`src/rtl/tcp_session_handler_hls_deadlock_axis_monitor.sv`:
```
// ---------------------------------------------------------------------------
// tcp_session_handler_hls_deadlock_axis_monitor
//
// Deadlock monitor for one HLS dataflow instance. Watches the per-channel AXIS
// block flags and the per-sub-instance idle/block flags. 'block' is raised only
// after blocking has persisted for a programmable number of consecutive cycles.
// On entry to the deadlock state the offending flags are captured for debug
// readout.
//
// Ports
//   clock            single clock
//   reset            asynchronous, active-high reset
//   axis_block_sigs  [NUM_AXIS]  1 = AXIS channel i blocked this cycle
//   axis_mask        [NUM_AXIS]  1 = ignore channel i
//   inst_idle_sigs   [NUM_INST]  1 = sub-instance j idle (its block flag ignored)
//   inst_block_sigs  [NUM_INST]  1 = sub-instance j blocked
//   threshold        [CNT_W]     consecutive blocked cycles needed (0 acts as 1)
//   clear                        synchronous clear of detection, counter, snapshots
//   block                        deadlock detected
//   block_pending                blocking seen, threshold not yet reached
//   stall_cnt        [CNT_W]     consecutive blocked cycles, saturating
//   snap_axis        [NUM_AXIS]  masked AXIS flags captured on entry to deadlock
//   snap_inst        [NUM_INST]  effective inst flags captured on entry to deadlock
//   first_idx        [IDX_W]     lowest set bit of snap_axis (0 if none)
// ---------------------------------------------------------------------------
module tcp_session_handler_hls_deadlock_axis_monitor #(
  parameter int NUM_AXIS = 5,
  parameter int NUM_INST = 1,
  parameter int CNT_W    = 16,
  parameter bit STICKY   = 1'b0,
  localparam int IDX_W   = (NUM_AXIS > 1) ? $clog2(NUM_AXIS) : 1
) (
  input  logic                clock,
  input  logic                reset,
  input  logic [NUM_AXIS-1:0] axis_block_sigs,
  input  logic [NUM_AXIS-1:0] axis_mask,
  input  logic [NUM_INST-1:0] inst_idle_sigs,
  input  logic [NUM_INST-1:0] inst_block_sigs,
  input  logic [CNT_W-1:0]    threshold,
  input  logic                clear,
  output logic                block,
  output logic                block_pending,
  output logic [CNT_W-1:0]    stall_cnt,
  output logic [NUM_AXIS-1:0] snap_axis,
  output logic [NUM_INST-1:0] snap_inst,
  output logic [IDX_W-1:0]    first_idx
);

  typedef enum logic [1:0] {
    IDLE     = 2'd0,
    COUNTING = 2'd1,
    DEADLOCK = 2'd2
  } state_t;

  state_t              state, state_n;
  logic [NUM_AXIS-1:0] axis_eff;
  logic [NUM_INST-1:0] inst_eff;
  logic                any_blk;
  logic [CNT_W-1:0]    thr_eff;
  logic [CNT_W:0]      cnt_inc;
  logic [CNT_W-1:0]    cnt_sat;
  logic                thr_hit;
  logic [CNT_W-1:0]    cnt_n;
  logic                snap_load;

  // Lowest set bit index; scanning downward lets the last hit win.
  function automatic logic [IDX_W-1:0] lowest_set(input logic [NUM_AXIS-1:0] v);
    logic [IDX_W-1:0] r;
    r = '0;
    for (int i = NUM_AXIS - 1; i >= 0; i--) begin
      if (v[i]) r = IDX_W'(i);
    end
    return r;
  endfunction

  assign axis_eff = axis_block_sigs & ~axis_mask;
  assign inst_eff = inst_block_sigs & ~inst_idle_sigs;
  assign any_blk  = (|axis_eff) | (|inst_eff);
  assign thr_eff  = (threshold == '0) ? CNT_W'(1) : threshold;

  // Extra bit keeps the threshold comparison correct when the counter is all-ones.
  assign cnt_inc  = {1'b0, stall_cnt} + (CNT_W+1)'(1);
  assign cnt_sat  = (&stall_cnt) ? stall_cnt : cnt_inc[CNT_W-1:0];
  assign thr_hit  = cnt_inc >= {1'b0, thr_eff};

  // NOTE: every variable assigned in this block gets a default first, so no
  // path through the case statement can leave it unassigned and infer a latch.
  always_comb begin
    state_n = state;
    cnt_n   = stall_cnt;
    unique case (state)
      IDLE: begin
        cnt_n = '0;
        if (any_blk) begin
          cnt_n   = CNT_W'(1);
          state_n = (thr_eff == CNT_W'(1)) ? DEADLOCK : COUNTING;
        end
      end
      COUNTING: begin
        if (!any_blk) begin
          state_n = IDLE;
          cnt_n   = '0;
        end else begin
          cnt_n = cnt_sat;
          if (thr_hit) state_n = DEADLOCK;
        end
      end
      DEADLOCK: begin
        if (any_blk) begin
          cnt_n = cnt_sat;
        end else if (!STICKY) begin
          state_n = IDLE;
          cnt_n   = '0;
        end
        // Sticky mode: stay put and freeze the count while blocking is absent.
      end
      default: begin
        state_n = IDLE;
        cnt_n   = '0;
      end
    endcase

    // Clear wins over everything, including a would-be entry to DEADLOCK.
    if (clear) begin
      state_n = IDLE;
      cnt_n   = '0;
    end
  end

  assign snap_load = (state != DEADLOCK) && (state_n == DEADLOCK);

  // NOTE: state is updated with non-blocking assignments so every flop samples
  // the pre-edge values, independent of statement order.
  always_ff @(posedge clock or posedge reset) begin
    if (reset) begin
      state         <= IDLE;
      block         <= 1'b0;
      block_pending <= 1'b0;
      stall_cnt     <= '0;
      snap_axis     <= '0;
      snap_inst     <= '0;
      first_idx     <= '0;
    end else begin
      state         <= state_n;
      block         <= (state_n == DEADLOCK);
      block_pending <= (state_n == COUNTING);
      stall_cnt     <= cnt_n;
      if (state_n == IDLE) begin
        snap_axis <= '0;
        snap_inst <= '0;
        first_idx <= '0;
      end else if (snap_load) begin
        snap_axis <= axis_eff;
        snap_inst <= inst_eff;
        first_idx <= lowest_set(axis_eff);
      end
    end
  end

endmodule

```
`config.mk`:
```
export PLATFORM = ihp-sg13g2
export DESIGN_NAME = tcp_session_handler_hls_deadlock_axis_monitor
export DESIGN_NICKNAME = d
export VERILOG_FILES = /design/src/rtl/tcp_session_handler_hls_deadlock_axis_monitor.sv
export SDC_FILE = /design/constraint.sdc
export NUM_CORES = 1
export LEC_CHECK = 0
export ABC_CLOCK_PERIOD_IN_PS = 2400
export BUFFER_PORTS_ARGS = -buffer_cell sg13g2_buf_2
export CAP_MARGIN = 10
export CORE_ASPECT_RATIO = 0.7
export CORE_MARGIN = 30
export CORE_UTILIZATION = 54
export DETAILED_ROUTE_END_ITERATION = 16
export PLACE_DENSITY = 0.89
export SLEW_MARGIN = 10
export SYNTH_ARGS = -nofsm -noshare
export SYNTH_HDL_FRONTEND = slang
export SYNTH_SLANG_ARGS = --single-unit
```
`constraint.sdc`:
```
create_clock -name clock -period 2.4 [get_ports clock]
set_clock_uncertainty 0.15 [all_clocks]
set_input_delay 0 -clock clock [delete_from_list [all_inputs] [get_ports clock]]
set_output_delay 0 -clock clock [all_outputs]
set_load 0.02 [all_outputs]
```
# --- Yosys cells after proc, flatten, opt, wreduce, memory -nomap -nowiden ---
# Cells that the tools add are included.
word_totals:
  ff_bits: 29
  input_bits: 31
  output_inout_bits: 27
  elab_cells: 53
classes:
  add_sub_neg: 1
  order_cmp: 1
  n_eq_ne: 7
  muxes: 24
  n_bitwise: 5
  n_reduce_logical: 8
op_table:
  columns: ["cell", "n"]
  rows:
  - ["$mux W16", 4]
  - ["$pmux W16 S2", 1]
  - ["$mux W3", 7]
  - ["$add A16 B1 Y17 const B", 1]
  - ["$ge A17 B16 Y1", 1]
  - ["$eq A16 B1 Y1 const B", 1]
  - ["$logic_not A16 Y1", 1]
  - ["$reduce_and A16 Y1", 1]
  - ["$mux W2", 6]
  - ["$mux W5", 2]
  - ["$pmux W2 S3", 1]
  - ["$and A5 B5 Y5", 1]
  - ["$not A5 Y5", 1]
  - ["$reduce_or A5 Y1", 1]
  - ["$eq A2 B1 Y1 const B", 2]
  - ["$eq A2 B2 Y1 const B", 2]
  - ["$logic_not A2 Y1", 2]
  - ["$ne A4 B4 Y1 const B", 1]
  - ["$mux W1", 3]
  - ["$ne A2 B2 Y1 const B", 1]
  - ["$reduce_bool A2 Y1", 1]
  - ["$reduce_or A2 Y1", 1]
  - ["$and A1 B1 Y1", 1]
  - ["$logic_and A1 B1 Y1", 1]
  - ["2 further kinds", 2]

# --- Longest topological paths before layout ---
# Gate-level depths: netlist of run 1.
logic_depth:
  word_depth: 11
  mapped_depth: 10

# --- Least setup slack after synthesis of run 1 ---
# No wires, ideal clock.
synth_timing:
  kind: "register to register"
  start: "register stall_cnt[1]"
  end: "register first_idx[0]"
  setup_ps: 118
  arrival_time_ps: 1794
  slack_ps: 339
  path_stages_with_launch: 11
  path_buffers: 1
  period_less_slack_ps: 2061
  cell_sequence: "dfrbpq_1 and4_1 buf_8 nand4_1 o21ai_1 a22oi_1 nor4_2 a221oi_1 o21ai_1 nand2_2 mux2_1"
synth_via:
  elab_chain_cells: 9
  word_cells_on_any_way: 11
  cone_classes: "add/sub: 1; order compare: 1; eq/ne: 1; mux: 5; reduce/logical: 3"
synth_rtl:
  columns: ["item", "line_no", "source"]
  rows:
  - ["start: declaration", "43", "output logic [CNT_W-1:0] stall_cnt,"]
  - ["start signal: assignment", "147", "stall_cnt <= cnt_n;"]
  - ["$add A16 B1 Y17 *", "82", "assign cnt_inc = {1'b0, stall_cnt} + (CNT_W+1)'(1);"]
  - ["$ge A17 B16 Y1 *", "84", "assign thr_hit = cnt_inc >= {1'b0, thr_eff};"]
  - ["$mux W2 *", "105", "if (thr_hit) state_n = DEADLOCK;"]
  - ["$mux W2 *", "100", "if (!any_blk) begin"]
  - ["$pmux W2 S3 *", "91", "unique case (state)"]
  - ["$mux W2 *", "124", "if (clear) begin"]
  - ["$eq A2 B2 Y1", "130", "assign snap_load = (state != DEADLOCK) && (state_n == DEADLOCK);"]
  - ["$logic_and A1 B1 Y1", "130", null]
  - ["$reduce_bool A2 Y1 (no line)", null, null]
  - ["end signal: assignment", "155", "first_idx <= lowest_set(axis_eff);"]
  - ["end: declaration", "46", "output logic [IDX_W-1:0] first_idx"]
# Every way passes the cells marked *; elsewhere a longest branch is shown, timed or not.
# A chain may end at the register's enable or synchronous reset.

# --- Worst setup path in the final report of run 1 ---
layout_timing:
  start: "register stall_cnt[2]"
  end: "register snap_axis[3]"
layout_via:
  elab_chain_cells: 9
  word_cells_on_any_way: 11
  cone_classes: "add/sub: 1; order compare: 1; eq/ne: 1; mux: 5; reduce/logical: 3"
layout_rtl:
  columns: ["item", "line_no", "source"]
  rows:
  - ["$add A16 B1 Y17 *", "82", null]
  - ["$ge A17 B16 Y1 *", "84", null]
  - ["$mux W2 *", "105", null]
  - ["$mux W2 *", "100", null]
  - ["$pmux W2 S3 *", "91", null]
  - ["$mux W2 *", "124", null]
  - ["$eq A2 B2 Y1", "130", null]
  - ["$logic_and A1 B1 Y1", "130", null]
  - ["$reduce_bool A2 Y1 (no line)", null, null]
  - ["end signal: assignment", "153", "snap_axis <= axis_eff;"]
  - ["end: declaration", "44", "output logic [NUM_AXIS-1:0] snap_axis,"]
# Marks and branches as above.

==> results.md, run 1 <==
- Average cell area after synthesis: 14.3 um2
- Total of max-cap violations: 0
- Input/output buffers: 57
- Top cell type by total area after synthesis: sg13g2_dfrbpq_1
- Sum of overflow across all layers after global routing: 0
- Largest cells by area after synthesis: sg13g2_dfrbpq_1, sg13g2_a21oi_1, sg13g2_mux2_1
- Headroom to the max-slew limit: 0.863
- First drt pass iteration count: 4
- Area enclosed by the die boundary: 20400 um2
- Final core utilization: 0.690
- Detailed-route DRC error count: 0
- Leakage: 161 nW
- Register-to-register path setup slack: 0.13 ns
- Initial cell density of the core: 0.548
- Clock sink count: 27
- Via count: 2265
- Vias/cell: 6.40
- Count of antenna-violating nets left after detailed routing: 0
- Share of layout cells above drive strength 1: 0.201
- Number of endpoints failing setup at the final stage: 0
- Finished Layout Cells: 354
- Tap Count: 0
- Clock slew seen by the registers of the worst setup and hold paths: 0.06 ns
- Die extent in y: 129 um
- DR WL/cell: 28.9 um
- Required arrival time at the worst endpoint: 2.33 ns
- Class of the tightest hold or removal check: primary input to flip-flop
- Worst hold slack after final layout: 0.0157 ns
- Number of max-fanout violations in the final report: 0
- Net count after synthesis: 287
- Maximum fanout along the worst path: 8
- Number of primary I/O pins: 58
- Cell area after placement: 4180 um2
- Number of placement rows: 18
- Fraction of post-synthesis cell area in the top cell type by area: 0.362
- Clock Latency Late Sink: 0.20 ns
- HPWL after detailed placement: 7570 um
- Outcome: finished, final reports clean
- Final layout net count: 386
- Antenna violations before repair: 0
- Die Span X: 158 um
- Proportion of synthesized chip area in sequential cells: 0.362
- Gate family responsible for the most delay along the worst path: compound AO/OA/AOI/OAI gates
- Hold path cells: 4
- Transition time at the pin with the least slew margin: 0.344 ns
- Netlist area before placement: 3650 um2
- Cell total after placement: 323
- Layout-stage area growth over the synthesis result: 25.9%
- Worst min-delay path startpoint: axis_block_sigs[4]
- Clock tree from TritonCTS: built
- Series of cell instances along the critical path: buf_1 > nand4_1 > buf_2 > nor4_1 > xor2_1 > a221oi_1 > nand4_1 > a221oi_1 > o21ai_1 > nand2_2 > buf_8 > mux2_1
- Final Hold Violating Endpoints: 0
- Arrival time at the worst endpoint: 2.21 ns
- N_diodes: 0
- CP bufs+invs: 3
- Cell Pwr Density: 195 nW/um2
- Synthesized instance count: 256
- Max-slew violations: 0
- Maximum single-stage delay on the critical path: 0.23 ns
- FF-to-FF End: snap_axis[3]
- Final critical path time including I/O delays and setup: 2.27 ns
- Count of warnings emitted by yosys: 1
- Max Freq: 0.440 GHz
- Worst r2r path cells: 12
- Peak supply drop: 1850 uV
- First-pass GRT wire length: 14900 um
- Pin count of the biggest net entering global routing: 9
- Startpoint types: flip-flop
- Final standard cell area without fillers: 4600 um2
- Share of the cycle needed by the critical path after routing: 0.947
- Final Routed Wirelength: 10200 um
- H-tree levels: 2
- Post-synthesis register bit count: 27
- Placeable core region: 6660 um2
- CTS Buf Count: 5
- Clock Tree Root: sg13g2_buf_4
- Drt initial violations: 246
- Max Root-Sink Buffers: 2
- Crit-path slowest cell: sg13g2_dfrbpq_1
- Critical register-to-register path startpoint: stall_cnt[2]
- Final Wtd Congestion: 0.532
- Gr usage total: 0.0664
- End point of the most critical hold path: first_idx[2]
- CP Capture Type: flip-flop
- Critical Setup Path Class: flip-flop to flip-flop
- Distinct cell type count after synthesis: 29
- Number of global-route vias before repair: 2136
[cell usage in the layout (no fill, tap or decap), drive strengths merged, types with 2 or more instances in the layout]
cell         Yosys  layout
nor2b           15      15
buf              9      91
o21ai           17      17
xor2             8       8
or2              4       4
nor2            17      17
a21oi           28      28
nand3           14      14
a221oi           5       5
and4             2       2
dlygate4sd3      0      15
dfrbpq          27      27
a21o             6       6
xnor2            7       7
nand2b          14      14
a22oi            5       5
nor4             6       6
nand4           10      10
and2            14      14
nand2           11      11
nor3             9       9
mux2            10      10
inv             16      17
[layer usage]
layer   share of wire  track usage  vias to the layer above  routed length (um)
Metal5        0.00049            0                        -                   5
Metal4          0.058      0.00183                        2                 594
Metal3           0.42       0.0984                      105                4300
Metal2           0.52        0.175                     1037                5320
Metal1              -            -                     1121                   -
[metrics by stage]
step	setup slack (ns)	power, mW	TNS (ns)
floorplan	0.339	0.663	0
global placement	0.192	0.700	0
detailed placement	0.116	0.703	0
CTS	0.0933	0.887	0
global route	-0.0381	0.913	-0.212
finish	0.128	0.894	0
[flip-flops by register name, indices dropped and copies added, names as in the netlist]
signal / flops
stall_cnt: 16
block_pending: 1
snap_axis: 5
first_idx: 3
snap_inst: 1
block: 1
[worst min-delay path: cells and delay by family]
family	cells	cell delay, ns
buffers and inverters	1	0.06
muxes	1	0.10
and+or+nand+nor	2	0.17
[report_power, final]
part / internal [mW] / switching [mW] / total [mW]
combinational: 0.0484 / 0.0535 / 0.102
sequential: 0.609 / 0.00354 / 0.612
clock: 0.0785 / 0.101 / 0.180
total: 0.736 / 0.158 / 0.894
[cells by family after synthesis]
group,Yosys count,synth area share
xor+xnor,15,0.0596
mux,10,0.0497
simple gates,118,0.302
compound gates,61,0.167
flops,27,0.362
buf+inv,25,0.0591
[synthesized netlist by cell type]
master,instances
sg13g2_nor3_1,8
sg13g2_or2_1,4
sg13g2_a221oi_1,5
sg13g2_a22oi_1,5
sg13g2_and4_1,2
sg13g2_buf_1,4
sg13g2_nand2b_1,14
sg13g2_nor4_1,4
sg13g2_xor2_1,8
sg13g2_a21o_1,6
sg13g2_or3_1,1
sg13g2_buf_8,3
sg13g2_inv_1,16
sg13g2_or4_1,1
sg13g2_nand2_2,1
sg13g2_nor3_2,1
sg13g2_nand3_1,14
sg13g2_nand2_1,10
sg13g2_nor2_1,17
sg13g2_o21ai_1,17
sg13g2_mux2_1,10
sg13g2_nor2b_1,15
sg13g2_nor4_2,2
sg13g2_nand4_1,10
sg13g2_dfrbpq_1,27
sg13g2_a21oi_1,28
sg13g2_and2_1,14
sg13g2_xnor2_1,7
sg13g2_buf_4,2
[timing repair]
item | in CTS | in global routing
hold buffers | 15 | 0
hold endpoints to repair | 15 | 0
setup buffers | 0 | 10
resized for setup | 0 | 1
setup endpoints to repair | 0 | 8
[layout make-up]
cell class                 instances  area [um2]
multi-input combinational        204        2110
fill                             317        2070
sequential                        27        1320
timing repair buffer             101         994
inverter                          16        87.1
clock buffer                       5        72.6
clock inverter                     1        5.44
[worst max path at each step]
stage,from,end,slack [ns],depth (start not counted)
4_1_cts,stall_cnt[3],snap_axis[3],0.09,9
3_3_place_gp,stall_cnt[2],first_idx[0],0.19,10
2_1_floorplan,stall_cnt[1],first_idx[0],0.34,10
6_report,stall_cnt[2],snap_axis[3],0.13,12
3_5_place_dp,stall_cnt[3],snap_axis[3],0.12,9
5_1_grt,stall_cnt[2],snap_axis[3],-0.04,12
No activity file was read; power rests on OpenSTA's default activity.
==> run 2, diff against run 1 <==
--- a/config.mk
+++ b/config.mk
@@ -10,9 +10,9 @@
 export CAP_MARGIN = 10
 export CORE_ASPECT_RATIO = 0.7
 export CORE_MARGIN = 30
-export CORE_UTILIZATION = 54
+export CORE_UTILIZATION = 45
 export DETAILED_ROUTE_END_ITERATION = 16
-export PLACE_DENSITY = 0.89
+export PLACE_DENSITY = 0.77
 export SLEW_MARGIN = 10
 export SYNTH_ARGS = -nofsm -noshare
 export SYNTH_HDL_FRONTEND = slang
==> results.md, run 2 (same netlist as run 1, synthesis figures left out) <==
- HPWL after detailed placement: 7680 um (+1.5%)
- Arrival time at the worst endpoint: 2.16 ns (-0.05 ns)
- Register-to-register path setup slack: 0.17 ns (+0.04 ns)
- Clock Tree Root: sg13g2_buf_4
- Final critical path time including I/O delays and setup: 2.23 ns (-0.0411 ns)
- Max-slew violations: 0 (unchanged)
- Drt initial violations: 133 (-46%)
- Commonest non-fill, non-tap cells in the layout: sg13g2_buf_2, sg13g2_a21oi_1, sg13g2_dfrbpq_1
- Final layout net count: 385 (-0.26%)
- Leakage: 216 nW (+34%)
- Series of cell instances along the critical path: nand4_1 > buf_1 > nor3_2 > nand3_1 > mux2_1 > nand3_1 > nand3_1 > o21ai_1 > nand2_2 > buf_8 > mux2_1
- Placeable core region: 7690 um2 (+15%)
- CP Capture Type: flip-flop
- FF-to-FF End: snap_axis[1]
- Routed length on Metal4: 276 um (-54%)
- Critical register-to-register path startpoint: stall_cnt[3]
- Number of primary I/O pins: 58 (unchanged)
- Peak supply drop: 2240 uV (+21%)
- Startpoint types: flip-flop
- Sum of overflow across all layers after global routing: 0 (unchanged)
- Max Root-Sink Buffers: 2 (unchanged)
- Clock tree from TritonCTS: built
- Maximum fanout along the worst path: 8 (unchanged)
- Number of max-fanout violations in the final report: 0 (unchanged)
- Routed length on Metal2: 5230 um (-1.6%)
- Unrepaired setup endpoints after global routing: false
- Number of global-route vias before repair: 2201 (+3.0%)
- Gr usage total: 0.0560 (-0.0104)
- Most common cell after layout, fill and taps aside: sg13g2_buf_2
- Count of antenna-violating nets left after detailed routing: 0 (unchanged)
- CTS Buf Count: 5 (unchanged)
- Flip-flop count of the largest register, all copies and words added: 16 (unchanged)
- Initial cell density of the core: 0.475 (-0.0731)
- Hold path cells: 6 (+2)
- DR WL Metal3: 4100 um (-4.6%)
- Final standard cell area without fillers: 4590 um2 (-0.12%)
- Crit-path slowest cell: sg13g2_dfrbpq_1
- Transition time at the pin with the least slew margin: 0.300 ns (-0.0442 ns)
- Cell Pwr Density: 192 nW/um2 (-1.1%)
- Maximum single-stage delay on the critical path: 0.28 ns (+0.05 ns)
- Share of layout cells above drive strength 1: 0.190 (-0.0108)
- Most frequent cell on the critical path: sg13g2_nand3_1
- Final Routed Wirelength: 9610 um (-5.9%)
- Pin count of the biggest net entering global routing: 9 (unchanged)
- Vias/cell: 6.11 (-4.5%)
- Sum of negative setup slack: 0 ns (unchanged)
- Input/output buffers: 57 (unchanged)
- Number of placement rows: 19 (+1)
- Class of the tightest hold or removal check: primary input to flip-flop
- Required arrival time at the worst endpoint: 2.33 ns (about the same)
- DR WL/cell: 27.2 um (-5.7%)
- Max Freq: 0.448 GHz (+1.8%)
- Largest register by flop count: stall_cnt
- End point of the most critical hold path: block
- Headroom to the max-slew limit: 0.880 (+0.0176)
- Clock Latency Late Sink: 0.19 ns (about the same)
- Via count: 2157 (-4.8%)
- Detailed-route DRC error count: 0 (unchanged)
- H-tree levels: 2 (unchanged)
- Die Span X: 168 um (+5.9%)
- Layout-stage area growth over the synthesis result: 25.7%
- Outcome: finished, final reports clean
- Final Hold Violating Endpoints: 0 (unchanged)
- Crit. Startpoint: stall_cnt[3]
- First drt pass iteration count: 4 (unchanged)
- Final Wtd Congestion: 0.515 (-3.2%)
- Fill count: 434 (+37%)
- Worst min-delay path startpoint: threshold[5]
- Cell area after placement: 4210 um2 (+0.87%)
- N_diodes: 0 (unchanged)
- Clock slew seen by the registers of the worst setup and hold paths: 0.05 ns (about the same)
- Share of the cycle needed by the critical path after routing: 0.930 (-0.0171)
- Tap Count: 0 (unchanged)
- Critical Setup Path Class: flip-flop to flip-flop
- Worst r2r path cells: 11 (-1)
- Number of endpoints failing setup at the final stage: 0 (unchanged)
- Total of max-cap violations: 0 (unchanged)
- First-pass GRT wire length: 14500 um (-2.2%)
- Die extent in y: 135 um (+5.1%)
- Antenna violations before repair: 0 (unchanged)
- Post_cts resized: 0 (unchanged)
- Clock sink count: 27 (unchanged)
- Registers with the most flip-flops: stall_cnt (16), snap_axis (5), first_idx (3)
- Area enclosed by the die boundary: 22700 um2 (+11%)
-- run 2: per-stage QoR --
stage | util | setup WS [ns] | hold slack (ns) | power (mW) | cells
after global placement | 0.548 | 0.189 | 0.0718 | 0.701 | 328
final | 0.597 | 0.169 | 0.0792 | 0.883 | 353
after detailed placement | 0.548 | 0.124 | 0.0855 | 0.703 | 328
after global routing | 0.597 | 0.0298 | 0.0895 | 0.908 | 353
after floorplan | - | 0.339 | -0.0188 | 0.663 | 256
after CTS | 0.592 | 0.100 | 0.0496 | 0.884 | 350
-- run 2: layout make-up --
class / count / area, um2 / area share
multi-input combinational: 204 / 2110 / 0.460
sequential: 27 / 1320 / 0.288
timing repair buffer: 100 / 991 / 0.216
inverter: 16 / 87.1 / 0.0190
clock buffer: 5 / 72.6 / 0.0158
clock inverter: 1 / 5.44 / 0.00119
-- run 2: critical path: cells and delay by family, from the launching register on --
family	cells	cell delay [ns]
DFF	1	0.28
muxes	2	0.32
and+or+nand+nor	6	0.90
AOI/OAI and AO/OA	1	0.20
buffers and inverters	2	0.26
-- run 2: repair_timing --
item,CTS,global route
endpoints found under the hold margin,13,0
setup buffers,0,3
setup endpoints to repair,0,8
hold buffers,16,0
-- run 2: routing by layer --
layer   vias to the layer above  global-route usage  part of all wire
Metal1                     1118                   -                 -
Metal2                      982               0.145              0.54
Metal3                       57              0.0864              0.43
Metal4                        0                   0             0.029
Metal5                        -                   0                 0
-- run 2: where the power goes --
group          internal (mW)  total [mW]  switching (mW)
logic                 0.0495      0.0994          0.0499
clock network         0.0784       0.171          0.0926
registers              0.609       0.613         0.00347
-- run 2: worst max-delay path by stage --
stage / to / slack (ns) / cells after the start
floorplan: first_idx[0] / 0.34 / 10
global placement: snap_axis[1] / 0.19 / 10
detailed placement: snap_axis[3] / 0.12 / 10
CTS: snap_axis[1] / 0.1 / 10
global route: snap_axis[1] / 0.03 / 11
finish: snap_axis[1] / 0.17 / 11
==> run 3, diff against run 2 <==
--- a/config.mk
+++ b/config.mk
@@ -13,6 +13,7 @@
 export CORE_UTILIZATION = 45
 export DETAILED_ROUTE_END_ITERATION = 16
 export PLACE_DENSITY = 0.77
+export RECOVER_POWER = 100
 export SLEW_MARGIN = 10
 export SYNTH_ARGS = -nofsm -noshare
 export SYNTH_HDL_FRONTEND = slang
==> results.md, run 3 (same netlist as run 1, synthesis figures left out) <==
- Outcome: finished, final reports clean
- Most common cell after layout, fill and taps aside: sg13g2_buf_1
- Peak supply drop: 2160 uV (-3.4%)
- Sum of negative setup slack: 0 ns (unchanged)
- Pin count of the biggest net entering global routing: 9 (unchanged)
- N_diodes: 0 (unchanged)
- H-tree levels: 2 (unchanged)
- Crit-path slowest cell: sg13g2_dfrbpq_1
- Antenna violations before repair: 0 (unchanged)
- Max Root-Sink Buffers: 2 (unchanged)
- Number of max-fanout violations in the final report: 0 (unchanged)
- Required arrival time at the worst endpoint: 2.33 ns (about the same)
- Worst hold slack after final layout: 0.0852 ns (+0.00608 ns)
- Sum of overflow across all layers after global routing: 0 (unchanged)
- Area enclosed by the die boundary: 22700 um2 (unchanged)
- Transition time at the pin with the least slew margin: 0.296 ns (-0.00446 ns)
- Clock Latency Late Sink: 0.19 ns (about the same)
- Count of antenna-violating nets left after detailed routing: 0 (unchanged)
- Critical Setup Path Class: flip-flop to flip-flop
- Max Freq: 0.451 GHz (+0.62%)
- Total of max-cap violations: 0 (unchanged)
- Cell total after placement: 328 (unchanged)
- Die Span X: 168 um (unchanged)
- Number of primary I/O pins: 58 (unchanged)
- Finished Layout Cells: 353 (unchanged)
- First drt pass iteration count: 4 (unchanged)
- Max-slew violations: 0 (unchanged)
- Final layout net count: 385 (unchanged)
- FF-to-FF End: snap_axis[1]
- Gate family responsible for the most delay along the worst path: simple AND/OR/NAND/NOR gates
- Initial cell density of the core: 0.475 (unchanged)
- Final Routed Wirelength: 9550 um (-0.61%)
- Clock tree from TritonCTS: built
- HPWL after detailed placement: 7680 um (unchanged)
- Series of cell instances along the critical path: nand4_1 > buf_1 > nor3_2 > nand3_1 > mux2_1 > nand3_1 > nand3_1 > o21ai_1 > nand2_2 > buf_8 > mux2_1
- Cell area after placement: 4210 um2 (unchanged)
- Critical register-to-register path startpoint: stall_cnt[3]
- Share of the cycle needed by the critical path after routing: 0.924 (-0.00575)
- Number of endpoints failing setup at the final stage: 0 (unchanged)
- Number of placement rows: 19 (unchanged)
- Final standard cell area without fillers: 4530 um2 (-1.3%)
- Number of global-route vias before repair: 2201 (unchanged)
- Leakage: 215 nW (-0.41%)
- CP Capture Type: flip-flop
- End point of the most critical hold path: block
- Headroom to the max-slew limit: 0.882 (+0.00178)
- Hold path cells: 6 (unchanged)
- Final Hold Violating Endpoints: 0 (unchanged)
- Registers with the most flip-flops: stall_cnt (16), snap_axis (5), first_idx (3)
- Class of the tightest hold or removal check: primary input to flip-flop
- Total design power: 0.882 mW (-0.12%)
- Die extent in y: 135 um (unchanged)
- Tap Count: 0 (unchanged)
- Clock slew seen by the registers of the worst setup and hold paths: 0.05 ns (about the same)
- Largest register by flop count: stall_cnt
- Flip-flop count of the largest register, all copies and words added: 16 (unchanged)
- Worst min-delay path startpoint: threshold[5]
- Share of layout cells above drive strength 1: 0.110 (-0.0793)
- Arrival time at the worst endpoint: 2.14 ns (-0.02 ns)
- Input/output buffers: 57 (unchanged)
- Drt initial violations: 111 (-17%)
- Final Wtd Congestion: 0.515 (unchanged)
- Via count: 2136 (-0.97%)
- Register-to-register path setup slack: 0.18 ns (about the same)
- Layout-stage area growth over the synthesis result: 24.1%
- First-pass GRT wire length: 14500 um (unchanged)
- Maximum fanout along the worst path: 8 (unchanged)
- Detailed-route DRC error count: 0 (unchanged)
- Clock Tree Root: sg13g2_buf_4
- DR WL/cell: 27.0 um (-0.61%)
- Cell Pwr Density: 195 nW/um2 (+1.2%)
- Startpoint types: flip-flop
- Maximum single-stage delay on the critical path: 0.27 ns (about the same)
- Final critical path time including I/O delays and setup: 2.22 ns (-0.0138 ns)
- Worst r2r path cells: 11 (unchanged)
- Most frequent cell on the critical path: sg13g2_nand3_1
- Unrepaired setup endpoints after global routing: false
- Clock sink count: 27 (unchanged)
- Vias/cell: 6.05 (-0.97%)
- CTS Buf Count: 5 (unchanged)
- Fill count: 451 (+3.9%)
- Gr usage total: 0.0560 (unchanged)
- Commonest non-fill, non-tap cells in the layout: sg13g2_buf_1, sg13g2_buf_2, sg13g2_a21oi_1
- CP bufs+invs: 2 (unchanged)
- Placeable core region: 7690 um2 (unchanged)
[run 3: cell types whose count changed in the layout (fill, tap and decap cells not counted)]
| cell | delta |
|---|---|
| sg13g2_nor4_1 | +1 |
| sg13g2_buf_2 | -27 |
| sg13g2_buf_1 | +27 |
| sg13g2_nor4_2 | -1 |
[run 3: through the flow]
step / setup slack (ns) / util
CTS: 0.100 / 0.592
global placement: 0.189 / 0.548
global route: 0.0334 / 0.589
detailed placement: 0.124 / 0.548
floorplan: 0.339 / -
finish: 0.183 / 0.589
[run 3: report_power, final]
part           total (mW)  internal (mW)  switching [mW]
clock               0.171         0.0783          0.0922
sequential          0.613          0.609         0.00342
combinational      0.0988         0.0488          0.0500
total               0.882          0.737           0.146
[run 3: routing by layer]
| metal | GRT usage | share of wire | wire (um) | vias up |
|---|---|---|---|---|
| Metal5 | 0 | 0 | 0 | - |
| Metal4 | 0 | 0.024 | 227 | 0 |
| Metal3 | 0.0864 | 0.43 | 4080 | 41 |
| Metal2 | 0.145 | 0.55 | 5240 | 975 |
| Metal1 | - | - | - | 1120 |
[run 3: worst register-to-register path, stage by stage, from the launching register on]
cell and delay [ns]:
sg13g2_dfrbpq_1 0.27, sg13g2_nand4_1 0.22, sg13g2_buf_1 0.16, sg13g2_nor3_2 0.18, sg13g2_nand3_1 0.21, sg13g2_mux2_1 0.18
sg13g2_nand3_1 0.06, sg13g2_nand3_1 0.13, sg13g2_o21ai_1 0.20, sg13g2_nand2_2 0.10, sg13g2_buf_8 0.10, sg13g2_mux2_1 0.14
[run 3: worst max path at each step]
stage	from	to	slack, ns	cells after the start
finish	stall_cnt[3]	snap_axis[1]	0.18	11
global route	stall_cnt[3]	snap_axis[1]	0.03	11
detailed placement	stall_cnt[3]	snap_axis[3]	0.12	10
floorplan	stall_cnt[1]	first_idx[0]	0.34	10
global placement	stall_cnt[3]	snap_axis[1]	0.19	10
CTS	stall_cnt[3]	snap_axis[1]	0.1	10
[run 3: what timing repair did]
item,CTS,global route
hold buffers,16,0
resized for setup,0,0
hold endpoints to repair,13,0
setup endpoints to repair,0,8
setup buffers,0,3
[run 3: final cells by class]
| type | count | area, um2 | share of cell area |
|---|---|---|---|
| sequential | 27 | 1320 | 0.292 |
| timing repair buffer | 100 | 942 | 0.208 |
| clock inverter | 1 | 5.44 | 0.00120 |
| clock buffer | 5 | 72.6 | 0.0160 |
| inverter | 16 | 87.1 | 0.0192 |
| multi-input combinational | 204 | 2100 | 0.464 |
